$ cat src/rtl/nbit_mosi_spi_rx_pkg.sv
// Shared definitions for the SPI MOSI receiver: FSM state and D/C flag encodings,
// also used by the matching MOSI transmitter.
package nbit_mosi_spi_rx_pkg;

    typedef enum logic {
        IDLE  = 1'b0,
        SHIFT = 1'b1
    } rx_state_t;

    localparam logic DC_CMD  = 1'b0;
    localparam logic DC_DATA = 1'b1;

endpackage

$ cat src/rtl/nbit_mosi_spi_rx_if.sv
// Bundle of the SPI line inputs and the valid/ready word output of the receiver.
// The master modport is the side driving the link and consuming words.
interface nbit_mosi_spi_rx_if #(
    parameter int WIDTH = 8
);
    logic             i_CS;
    logic             i_MOSI;
    logic             i_DC;
    logic             i_READY;
    logic [WIDTH-1:0] o_DATA;
    logic             o_DC;
    logic             o_VALID;
    logic             o_BUSY;
    logic             o_OVERRUN;
    logic             o_FRAME_ERR;

    modport master (
        output i_CS, i_MOSI, i_DC, i_READY,
        input  o_DATA, o_DC, o_VALID, o_BUSY, o_OVERRUN, o_FRAME_ERR
    );

    modport slave (
        input  i_CS, i_MOSI, i_DC, i_READY,
        output o_DATA, o_DC, o_VALID, o_BUSY, o_OVERRUN, o_FRAME_ERR
    );
endinterface

$ cat src/rtl/nbit_spi_deserializer.sv
// MSB-first deserializer: shift register, bit counter, word-complete and frame-error strobes.
// word/word_done/frame_err are combinational for the current edge; the caller registers them.
module nbit_spi_deserializer #(
    parameter int WIDTH = 8
) (
    input  logic             clk,
    input  logic             srst,
    input  logic             shift_en,
    input  logic             mosi,
    output logic [WIDTH-1:0] word,
    output logic             word_done,
    output logic             frame_err,
    output logic             busy
);
    localparam int CW = $clog2(WIDTH);
    localparam logic [CW-1:0] LAST = CW'(WIDTH - 1);

    // Only WIDTH-1 bits need storing: the final bit is taken straight from mosi.
    logic [CW-1:0]    count_reg, count_next;
    logic [WIDTH-2:0] shift_reg, shift_next;
    logic [WIDTH-1:0] shifted;

    genvar gi;
    assign shifted[0] = mosi;
    generate
        for (gi = 1; gi < WIDTH; gi++) begin : g_shift
            assign shifted[gi] = shift_reg[gi-1];
        end
    endgenerate

    always_comb begin
        count_next = count_reg;
        shift_next = shift_reg;
        word_done  = 1'b0;
        frame_err  = 1'b0;
        if (shift_en) begin
            shift_next = shifted[WIDTH-2:0];
            if (count_reg == LAST) begin
                count_next = '0;
                word_done  = 1'b1;
            end else begin
                count_next = count_reg + CW'(1);
            end
        end else begin
            count_next = '0;
            shift_next = '0;
            frame_err  = (count_reg != '0);
        end
    end

    always_ff @(posedge clk) begin
        if (srst) begin
            count_reg <= '0;
            shift_reg <= '0;
        end else begin
            count_reg <= count_next;
            shift_reg <= shift_next;
        end
    end

    assign word = shifted;
    assign busy = (count_reg != '0);

endmodule

$ cat src/rtl/nbit_mosi_spi_rx.sv
// SPI MOSI receive end (SCK/CS/MOSI/DC) with a one-word valid/ready output register.
// Optional SPI_RX_WORD_COUNT_EN adds o_WORD_CNT counting words loaded into the output.
module nbit_mosi_spi_rx
    import nbit_mosi_spi_rx_pkg::*;
#(
    parameter int WIDTH = 8
`ifdef SPI_RX_WORD_COUNT_EN
    ,
    parameter int CNT_WIDTH = 16
`endif
) (
    input  logic                 i_SCK,
    input  logic                 i_RST,
    nbit_mosi_spi_rx_if.slave    bus
`ifdef SPI_RX_WORD_COUNT_EN
    ,
    output logic [CNT_WIDTH-1:0] o_WORD_CNT
`endif
);
    rx_state_t        state_reg, state_next;
    logic             shift_en;
    logic [WIDTH-1:0] word;
    logic             word_done;
    logic             frame_err;
    logic             busy;

    logic [WIDTH-1:0] data_reg;
    logic             dc_reg;
    logic             valid_reg;
    logic             overrun_reg;
    logic             frame_err_reg;
    logic             load;

    nbit_spi_deserializer #(
        .WIDTH (WIDTH)
    ) u_deser (
        .clk       (i_SCK),
        .srst      (i_RST),
        .shift_en  (shift_en),
        .mosi      (bus.i_MOSI),
        .word      (word),
        .word_done (word_done),
        .frame_err (frame_err),
        .busy      (busy)
    );

    always_ff @(posedge i_SCK) begin
        if (i_RST) state_reg <= IDLE;
        else       state_reg <= state_next;
    end

    always_comb begin
        state_next = state_reg;
        shift_en   = 1'b0;
        case (state_reg)
            IDLE: begin
                if (!bus.i_CS) begin
                    state_next = SHIFT;
                    shift_en   = 1'b1;
                end
            end
            SHIFT: begin
                if (!bus.i_CS) shift_en   = 1'b1;
                else           state_next = IDLE;
            end
            default: state_next = IDLE;
        endcase
    end

    // A completed word is taken if the holder is empty or is being drained on this same edge.
    assign load = word_done && (!valid_reg || bus.i_READY);

    always_ff @(posedge i_SCK) begin
        if (i_RST) begin
            data_reg      <= '0;
            dc_reg        <= DC_CMD;
            valid_reg     <= 1'b0;
            overrun_reg   <= 1'b0;
            frame_err_reg <= 1'b0;
        end else begin
            overrun_reg   <= word_done && !load;
            frame_err_reg <= frame_err;
            if (load) begin
                data_reg  <= word;
                dc_reg    <= bus.i_DC ? DC_DATA : DC_CMD;
                valid_reg <= 1'b1;
            end else if (valid_reg && bus.i_READY) begin
                valid_reg <= 1'b0;
            end
        end
    end

`ifdef SPI_RX_WORD_COUNT_EN
    logic [CNT_WIDTH-1:0] word_cnt_reg;

    always_ff @(posedge i_SCK) begin
        if (i_RST)     word_cnt_reg <= '0;
        else if (load) word_cnt_reg <= word_cnt_reg + CNT_WIDTH'(1);
    end

    assign o_WORD_CNT = word_cnt_reg;
`endif

    assign bus.o_DATA      = data_reg;
    assign bus.o_DC        = dc_reg;
    assign bus.o_VALID     = valid_reg;
    assign bus.o_BUSY      = busy;
    assign bus.o_OVERRUN   = overrun_reg;
    assign bus.o_FRAME_ERR = frame_err_reg;

endmodule

$ cat src/flat_wrapper.sv
// flat-port wrapper written by rule: the top's interface ports become plain ports
module nbit_mosi_spi_rx_flat import nbit_mosi_spi_rx_pkg::*;
#(
    parameter int WIDTH = 8

)
  (i_SCK, i_RST, bus_i_CS, bus_i_MOSI, bus_i_DC, bus_i_READY, bus_o_DATA, bus_o_DC, bus_o_VALID, bus_o_BUSY, bus_o_OVERRUN, bus_o_FRAME_ERR);
  nbit_mosi_spi_rx_if #(.WIDTH(WIDTH)) bus_i ();
  input  logic i_SCK;
  input  logic i_RST;
  input wire logic [$bits(bus_i.i_CS)-1:0] bus_i_CS;
  input wire logic [$bits(bus_i.i_MOSI)-1:0] bus_i_MOSI;
  input wire logic [$bits(bus_i.i_DC)-1:0] bus_i_DC;
  input wire logic [$bits(bus_i.i_READY)-1:0] bus_i_READY;
  output wire logic [$bits(bus_i.o_DATA)-1:0] bus_o_DATA;
  output wire logic [$bits(bus_i.o_DC)-1:0] bus_o_DC;
  output wire logic [$bits(bus_i.o_VALID)-1:0] bus_o_VALID;
  output wire logic [$bits(bus_i.o_BUSY)-1:0] bus_o_BUSY;
  output wire logic [$bits(bus_i.o_OVERRUN)-1:0] bus_o_OVERRUN;
  output wire logic [$bits(bus_i.o_FRAME_ERR)-1:0] bus_o_FRAME_ERR;
  assign bus_i.i_CS = bus_i_CS;
  assign bus_i.i_MOSI = bus_i_MOSI;
  assign bus_i.i_DC = bus_i_DC;
  assign bus_i.i_READY = bus_i_READY;
  assign bus_o_DATA = bus_i.o_DATA;
  assign bus_o_DC = bus_i.o_DC;
  assign bus_o_VALID = bus_i.o_VALID;
  assign bus_o_BUSY = bus_i.o_BUSY;
  assign bus_o_OVERRUN = bus_i.o_OVERRUN;
  assign bus_o_FRAME_ERR = bus_i.o_FRAME_ERR;
  nbit_mosi_spi_rx #(.WIDTH(WIDTH)) u_core (.i_SCK(i_SCK), .i_RST(i_RST), .bus(bus_i));
endmodule
$ cat config.mk
export PLATFORM = asap7
export DESIGN_NAME = nbit_mosi_spi_rx_flat
export DESIGN_NICKNAME = d
export VERILOG_FILES = /design/src/rtl/nbit_mosi_spi_rx_pkg.sv /design/src/rtl/nbit_mosi_spi_rx_if.sv /design/src/rtl/nbit_spi_deserializer.sv /design/src/rtl/nbit_mosi_spi_rx.sv /design/src/flat_wrapper.sv
export SDC_FILE = /design/constraint.sdc
export NUM_CORES = 1
export LEC_CHECK = 0
export BUFFER_PORTS_ARGS = -buffer_cell BUFx2_ASAP7_75t_R
export CAP_MARGIN = 25
export CORE_UTILIZATION = 35
export CORNER = BC
export DETAILED_ROUTE_END_ITERATION = 12
export REMOVE_ABC_BUFFERS = 1
export SYNTH_ARGS = -nofsm -noshare
export SYNTH_HDL_FRONTEND = slang
export SYNTH_SLANG_ARGS = --single-unit
$ cat constraint.sdc
# times in ps, capacitances in fF
create_clock -name i_SCK -period 480 [get_ports i_SCK]
set_input_delay 0 -clock i_SCK [delete_from_list [all_inputs] [get_ports i_SCK]]
set_output_delay 0 -clock i_SCK [all_outputs]
set_load 5 [all_outputs]
==> run summary, run 1 <==
WORST SETUP PATH
-----------------------------------------------------------------------------------------------
Number of cells traversed by the worst register-to-register path                              3
Data arrival time of the critical path                                                   205 ps
Critical path startpoint category                                                          flop
Worst setup path class                                                             flop to flop
Top fanout value on the critical path                                                        11
Required time of the worst setup path                                                    509 ps
Critical register-to-register path startpoint                                      u_core.u_deser.count_reg[0]
Beginning of the critical path                                                     u_core.u_deser.count_reg[0]
Type of element capturing the critical path                                                flop
Critical R2R Capture                                                               u_core.bus.o_DATA[0]
Reg2Reg Setup Slack                                                                      304 ps
Critical path capture point                                                        u_core.bus.o_DATA[0]

DETAILED ROUTING
-----------------------------------------------------------------------------------------------
Detail Route M4 WL                                                                        12 um
M3 routed wirelength                                                                      84 um
Total detailed-routing wirelength                                                        182 um
Total DRC errors in the routed layout                                                         0
Overall via count from detail_route                                                         726
M2 WL                                                                                     72 um
Post-detailed-route wirelength per cell                                                 1.20 um
DR iter-0 viols                                                                               6
Number of nets still failing antenna checks after routing                                     0
Drt first pass iters                                                                          2
Average via count per standard cell                                                        4.78

CLOCK NETWORK
-----------------------------------------------------------------------------------------------
Clock input transition at the sequential cells of the worst setup and hold paths          27 ps
Worst skew pair latency                                                                   35 ps
Clock tree from TritonCTS                                                                  done
Inserted Clock Buffers                                                                        3
Count of instances resized after the clock tree is built                                      0
CTS root buffer                                                                           BUFx2
Maximum level of the CTS H-tree                                                               1
Clk sink count                                                                               22
Largest buffer count on any clock path                                                        2

POWER
-----------------------------------------------------------------------------------------------
Static leakage power                                                                 0.00867 uW
Areal power density over the cells                                                 7280 nW/um^2
Largest voltage drop on the vdd net                                                     3.91 mV

TIMING
-----------------------------------------------------------------------------------------------
Total count of max-transition violations in the final report                                  0
Setup_tns                                                                                  0 ps
Measured slew at the worst slew-check pin                                               62.7 ps
Final Hold Viols                                                                              0
Crit share post-route                                                                     36.6%
Top achievable clock speed                                                             5.70 GHz
Clock period minus final worst setup slack                                               176 ps
RSZ-0062 raised after global routing                                                         no
Max-slew headroom at the worst pin                                                        80.4%
Post-route worst hold slack                                                             1.21 ps
Setup slack after layout                                                                 304 ps
Final worst clock skew                                                                  2.67 ps
Setup-violating endpoint count in the final report                                            0

PLACE
-----------------------------------------------------------------------------------------------
Pre-CTS worst setup slack                                                                300 ps
Area of placed instances                                                              14.2 um^2
HPWL after DPL                                                                           132 um
Weighted congestion at the end of routability-driven global placement                     0.457
Total of buffers placed on input and output ports                                            18

SYNTH
-----------------------------------------------------------------------------------------------
Mean cell area of the mapped netlist                                                 0.149 um^2
Yosys warnings                                                                                1
Distinct cell type count after synthesis                                                     18
Seq/Total Area, Yosys                                                                     53.0%
Top post-synthesis cells by area                                                   DFFHQNx1 53%, AOI211x1 10%, NOR2x1 6.5%
Share of flip-flops with an asynchronous set or reset                                        0%
Post-synthesis instance total                                                                81
Cell area after synthesis                                                             12.1 um^2
Leading cell types by count after synthesis                                        22 x DFFHQNx1, 14 x INVx1, 9 x NOR2x1
#FFs+latches synth                                                                           22
Library cell with the largest summed area after synthesis                              DFFHQNx1
Most used standard cell by instance count after synthesis                              DFFHQNx1
Commonest register cell after synthesis                                                DFFHQNx1
Share of Yosys cell area claimed by the top area cell type                                53.0%

FLOORPLANNING
-----------------------------------------------------------------------------------------------
Overall die area                                                                      62.1 um^2
Vert. Die Dim                                                                           7.88 um
Number of rows in the core area                                                              21
Total I/O pin count                                                                          19
Width of the die                                                                        7.88 um
Floorplan Core Area                                                                   33.1 um^2
Initial standard-cell utilization of the core                                             36.6%

GRT
-----------------------------------------------------------------------------------------------
Pin count of the biggest net entering global routing                                         13
Number of global-route vias before repair                                                   736
First-pass GRT wire length                                                               308 um
Gr usage total                                                                            4.01%
Overflow left after global routing                                                            0

LAYOUT
-----------------------------------------------------------------------------------------------
Final design instance area without fill                                               15.3 um^2
Utilization of the core after routing                                                     46.4%
Antenna Diode Count                                                                           0
Net count of the finished layout                                                            117
Share of final-layout standard cells stronger than drive strength 1                       45.5%
Flip-flop count of the largest register after layout                                          8
Area added between synthesis and finish                                                   26.8%

FLOW RUN
-----------------------------------------------------------------------------------------------
Count of max-cap constraint violations                                                        0

MIN PATH
-----------------------------------------------------------------------------------------------
Worst min-delay path category                                                      input pin to flop
Number of cells traversed by the worst hold path                                              4
Worst min-delay path startpoint                                                           i_RST

RUN STATUS
-----------------------------------------------------------------------------------------------
Status                                                                             finished clean

==> layout by cell type, fill, tap and decap left out <==
| cell | n |
|---|---|
| INVx1 | 14 |
| OA211x2 | 2 |
| NOR2x1 | 9 |
| DFFHQNx1 | 22 |
| OA21x2 | 7 |
| AND2x2 | 3 |
| OR2x2 | 2 |
| AOI211x1 | 7 |
| AOI21x1 | 1 |
| BUFx4f | 1 |
| NAND3x1 | 1 |
| OAI21x1 | 1 |
| OR4x2 | 1 |
| XOR2x2 | 1 |
| AND3x1 | 2 |
| OR3x4 | 1 |
| OR3x1 | 3 |
| BUFx2 | 32 |
==> power by group <==
group / internal (uW) / switching [uW] / leakage [uW]
Combinational: 3.58 / 3.63 / 0.00483
Sequential: 69.3 / 0.821 / 0.00362
Clock: 13.5 / 20.8 / 0.000217
Total: 86.4 / 25.3 / 0.00867
==> cell families (layout without fill, tap and decap cells) <==
group,count (synthesis),count (layout),synth area share (%)
XOR/XNOR,1,1,1.33
AND/OR/NAND/NOR,22,22,17.1
flip-flops,22,22,53.0
buffers and inverters,18,47,8.67
AO/OA/AOI/OAI,18,18,19.9
==> worst min-delay path by stage <==
stage	end	slack [ps]
after global routing	u_core.u_deser.count_reg[2]	2
after global placement	u_core.bus.o_FRAME_ERR	16
after floorplan	u_core.bus.o_VALID	-5
after CTS	u_core.u_deser.count_reg[2]	1
final	u_core.u_deser.count_reg[2]	1
after detailed placement	u_core.u_deser.shift_reg[0]	17
==> per-layer routing <==
| layer | global-route usage, % | share of wire (%) | vias up |
|---|---|---|---|
| M1 | - | - | 318 |
| M2 | 7.96 | 40 | 367 |
| M3 | 8.03 | 46 | 28 |
| M4 | 1.18 | 6.6 | 13 |
| M5 | 2.59 | 7.1 | 0 |
| M6 | 0 | 0 | 0 |
| M7 | 0 | 0 | - |
==> timing repair <==
item,CTS,global route
hold endpoints to repair,21,0
setup buffers,0,0
hold buffers,11,0
==> worst max-delay path, stage by stage (launching register included) <==
cell      delay (ps)
DFFHQNx1          56
OR4x2             50
NOR2x1            35
OA211x2           29
==> stage by stage <==
stage | power [uW] | instances
after detailed placement | 78.4 | 137
after global placement | 78.4 | 137
final | 112 | 152
after global routing | 114 | 152
after floorplan | 75.8 | 77
after CTS | 112 | 152
==> cell type report <==
cell class | instances | area, um^2
timing repair buffer | 29 | 2.11
inverter | 14 | 0.612
clock buffer | 4 | 0.335
tap | 42 | 1.22
sequential | 22 | 6.42
multi-input combinational | 41 | 4.64
fill | 194 | 17.7
Power figures use the tool's default switching activity.
==> run 2: changes to the inputs <==
clock period = 160 ps   (was 480 ps; I/O delays follow)
==> run summary, run 2 (synthesis gave the netlist of run 1 again) <==
RUN STATUS
-----------------------------------------------------------------------------------------------
Status                                                                             finished clean

LAYOUT
-----------------------------------------------------------------------------------------------
Flip-flop count of the largest register after layout                                          8   unchanged
Share of final-layout standard cells stronger than drive strength 1                       47.4%   +1.9 points
Antenna Diode Count                                                                           0   unchanged
Final design instance area without fill                                               15.7 um^2   +2.1%
Net count of the finished layout                                                            122   +4.3%
Count of non-filler cells in the finished layout                                            156   +2.6%
Commonest cells after routing, fill and taps aside                                 32 x BUFx2, 22 x DFFHQNx1, 14 x INVx1
Area added between synthesis and finish                                                   29.4%
Final-layout fill cell count                                                                168   -13%
Most common cell after layout, fill and taps aside                                        BUFx2

TIMING
-----------------------------------------------------------------------------------------------
Top achievable clock speed                                                             6.49 GHz   +14%
Crit share post-route                                                                     96.3%   +60 points
Measured slew at the worst slew-check pin                                               59.7 ps   -2.93 ps
Setup-violating endpoint count in the final report                                            0   unchanged
Total count of max-transition violations in the final report                                  0   unchanged
RSZ-0062 raised after global routing                                                         no
Final Hold Viols                                                                              0   unchanged
Clock period minus final worst setup slack                                               154 ps   -21.5 ps
Setup slack after layout                                                                5.94 ps   -298 ps
Max-slew headroom at the worst pin                                                        81.3%   +0.92 points
Final worst clock skew                                                                  1.89 ps   -0.784 ps
Post-route worst hold slack                                                             1.79 ps   +0.576 ps
Setup_tns                                                                                  0 ps   unchanged

WORST SETUP PATH
-----------------------------------------------------------------------------------------------
Data arrival time of the critical path                                                   183 ps   -22 ps
List of cells traversed by the critical path                                       OR4x2 > NOR2x1 > OA211x2
Number of cells traversed by the worst register-to-register path                              3   unchanged
Required time of the worst setup path                                                    189 ps   -320 ps
Reg2Reg Setup Slack                                                                        6 ps   -298 ps
Cell family with the largest share of critical-path delay                          simple AND/OR/NAND/NOR gates
Buffers plus inverters on the worst setup path                                                0   unchanged
Critical path startpoint category                                                          flop
Top fanout value on the critical path                                                         9   -2
Highest cell delay on the worst timing path                                               44 ps   -12 ps
Slowest cell on crit path                                                                 OR4x2
Type of element capturing the critical path                                                flop
Worst setup path class                                                             flop to flop
Depth of the critical timing path with buffers and inverters included                         3   unchanged

CLOCK NETWORK
-----------------------------------------------------------------------------------------------
Worst skew pair latency                                                                   34 ps   about the same
Maximum level of the CTS H-tree                                                               1   unchanged
CTS root buffer                                                                           BUFx2
Inserted Clock Buffers                                                                        3   unchanged
Clock tree from TritonCTS                                                                  done
Largest buffer count on any clock path                                                        2   unchanged
Clk sink count                                                                               22   unchanged
Clock input transition at the sequential cells of the worst setup and hold paths          25 ps   -2 ps
Count of instances resized after the clock tree is built                                      0   unchanged

POWER
-----------------------------------------------------------------------------------------------
Areal power density over the cells                                                 20300 nW/um^2   +180%
Static leakage power                                                                 0.00923 uW   +6.5%
Sequential group share of total power                                                     65.6%   +2.8 points
Share of total power in combinational logic                                                7.7%   +1.2 points
Switching fraction of total power                                                         22.9%   +0.25 points
Design internal power                                                                    246 uW   +180%
Clock network power share                                                                 26.7%   -4.1 points
Largest voltage drop on the vdd net                                                     9.04 mV   +130%
Total net switching power                                                               72.9 uW   +190%

PLACE
-----------------------------------------------------------------------------------------------
HPWL after DPL                                                                           132 um   -0.45%
Cell Count Post-Placement                                                                   142   +3.6%
Pre-CTS worst setup slack                                                               2.15 ps   -298 ps
Weighted congestion at the end of routability-driven global placement                     0.457   unchanged
Area of placed instances                                                              14.6 um^2   +3.1%
Total of buffers placed on input and output ports                                            18   unchanged

FLOORPLANNING
-----------------------------------------------------------------------------------------------
Width of the die                                                                        7.88 um   unchanged
Floorplan Core Area                                                                   33.1 um^2   unchanged
Number of rows in the core area                                                              21   unchanged
Vert. Die Dim                                                                           7.88 um   unchanged
Initial standard-cell utilization of the core                                             36.6%   unchanged
Total I/O pin count                                                                          19   unchanged
Overall die area                                                                      62.1 um^2   unchanged

MIN PATH
-----------------------------------------------------------------------------------------------
Number of cells traversed by the worst hold path                                              4   unchanged
Worst min-delay path category                                                      input pin to flop

GRT
-----------------------------------------------------------------------------------------------
M2 Resource Use GR                                                                        7.91%   -0.043 points
GR Layer Usage M3                                                                         7.50%   -0.53 points
Gr usage total                                                                            4.08%   +0.075 points
First-pass GRT wire length                                                               306 um   -0.65%
Grt peak-use layer                                                                           M2
GR Layer Usage M4                                                                         1.39%   +0.21 points
Pin count of the biggest net entering global routing                                         12   -1
Overflow left after global routing                                                            0   unchanged
Number of global-route vias before repair                                                   741   +0.68%

DETAILED ROUTING
-----------------------------------------------------------------------------------------------
Overall via count from detail_route                                                         772   +6.3%
Total DRC errors in the routed layout                                                         0   unchanged
Average via count per standard cell                                                        4.95   +3.6%
DR iter-0 viols                                                                               9   +3
Drt first pass iters                                                                          2   unchanged
Total detailed-routing wirelength                                                        179 um   -1.6%
Post-detailed-route wirelength per cell                                                 1.15 um   -4.2%
Number of nets still failing antenna checks after routing                                     0   unchanged

FLOW RUN
-----------------------------------------------------------------------------------------------
Count of max-cap constraint violations                                                        0   unchanged

==> run 2: cell types whose count changed in the layout (fill, tap and decap cells not counted) <==
cell / previous run / this run
BUFx4f: 1 / 0
BUFx3: 0 / 5
==> run 2: path summary, 6_finish.rpt <==
check / from / endpoint
worst max-delay path: u_core.u_deser.count_reg[0] / u_core.bus.o_DC
worst min-delay path: i_RST / u_core.u_deser.count_reg[2]
worst max register to register: u_core.u_deser.count_reg[0] / u_core.bus.o_DC
worst min register to register: u_core.u_deser.shift_reg[6] / u_core.bus.o_DATA[7]
==> run 2: metal layers <==
layer,vias up,wire (um)
M4,16,12
M6,0,0
M7,-,0
M3,28,80
M5,0,16
M1,327,-
M2,401,70
==> run 2: cell type report <==
class | count | area (um^2) | area share (%)
clock buffer | 3 | 0.219 | 1.40
inverter | 14 | 0.612 | 3.91
multi-input combinational | 41 | 4.64 | 29.6
sequential | 22 | 6.42 | 41.0
tap | 42 | 1.22 | 7.82
timing repair buffer | 34 | 2.55 | 16.3
==> run 2: power by group through the flow <==
stage          clock [uW]  sequential (uW)  combinational [uW]
3_3_place_gp            0              217                19.4
6_report             85.1              209                24.5
3_5_place_dp            0              217                19.3
2_1_floorplan           0              218                8.94
4_1_cts              87.0              209                24.1
5_1_grt              92.8              209                25.5
==> run 2: timing repair <==
action	4_1_cts	5_1_grt
setup buffers	0	0
endpoints found under the hold margin	21	1
endpoints found under the setup margin	0	0
hold buffers	10	1
==> run 2: worst register-to-register path, stage delays in order (launching register included) <==
cell and delay (ps):
DFFHQNx1 41, OR4x2 44, NOR2x1 35, OA211x2 29
==> run 2: stage by stage <==
step                      util (%)  total power (uW)
final                         47.4               318
after global routing          47.4               327
after CTS                     47.1               320
after detailed placement      44.3               237
after global placement        44.3               237
after floorplan                  -               227
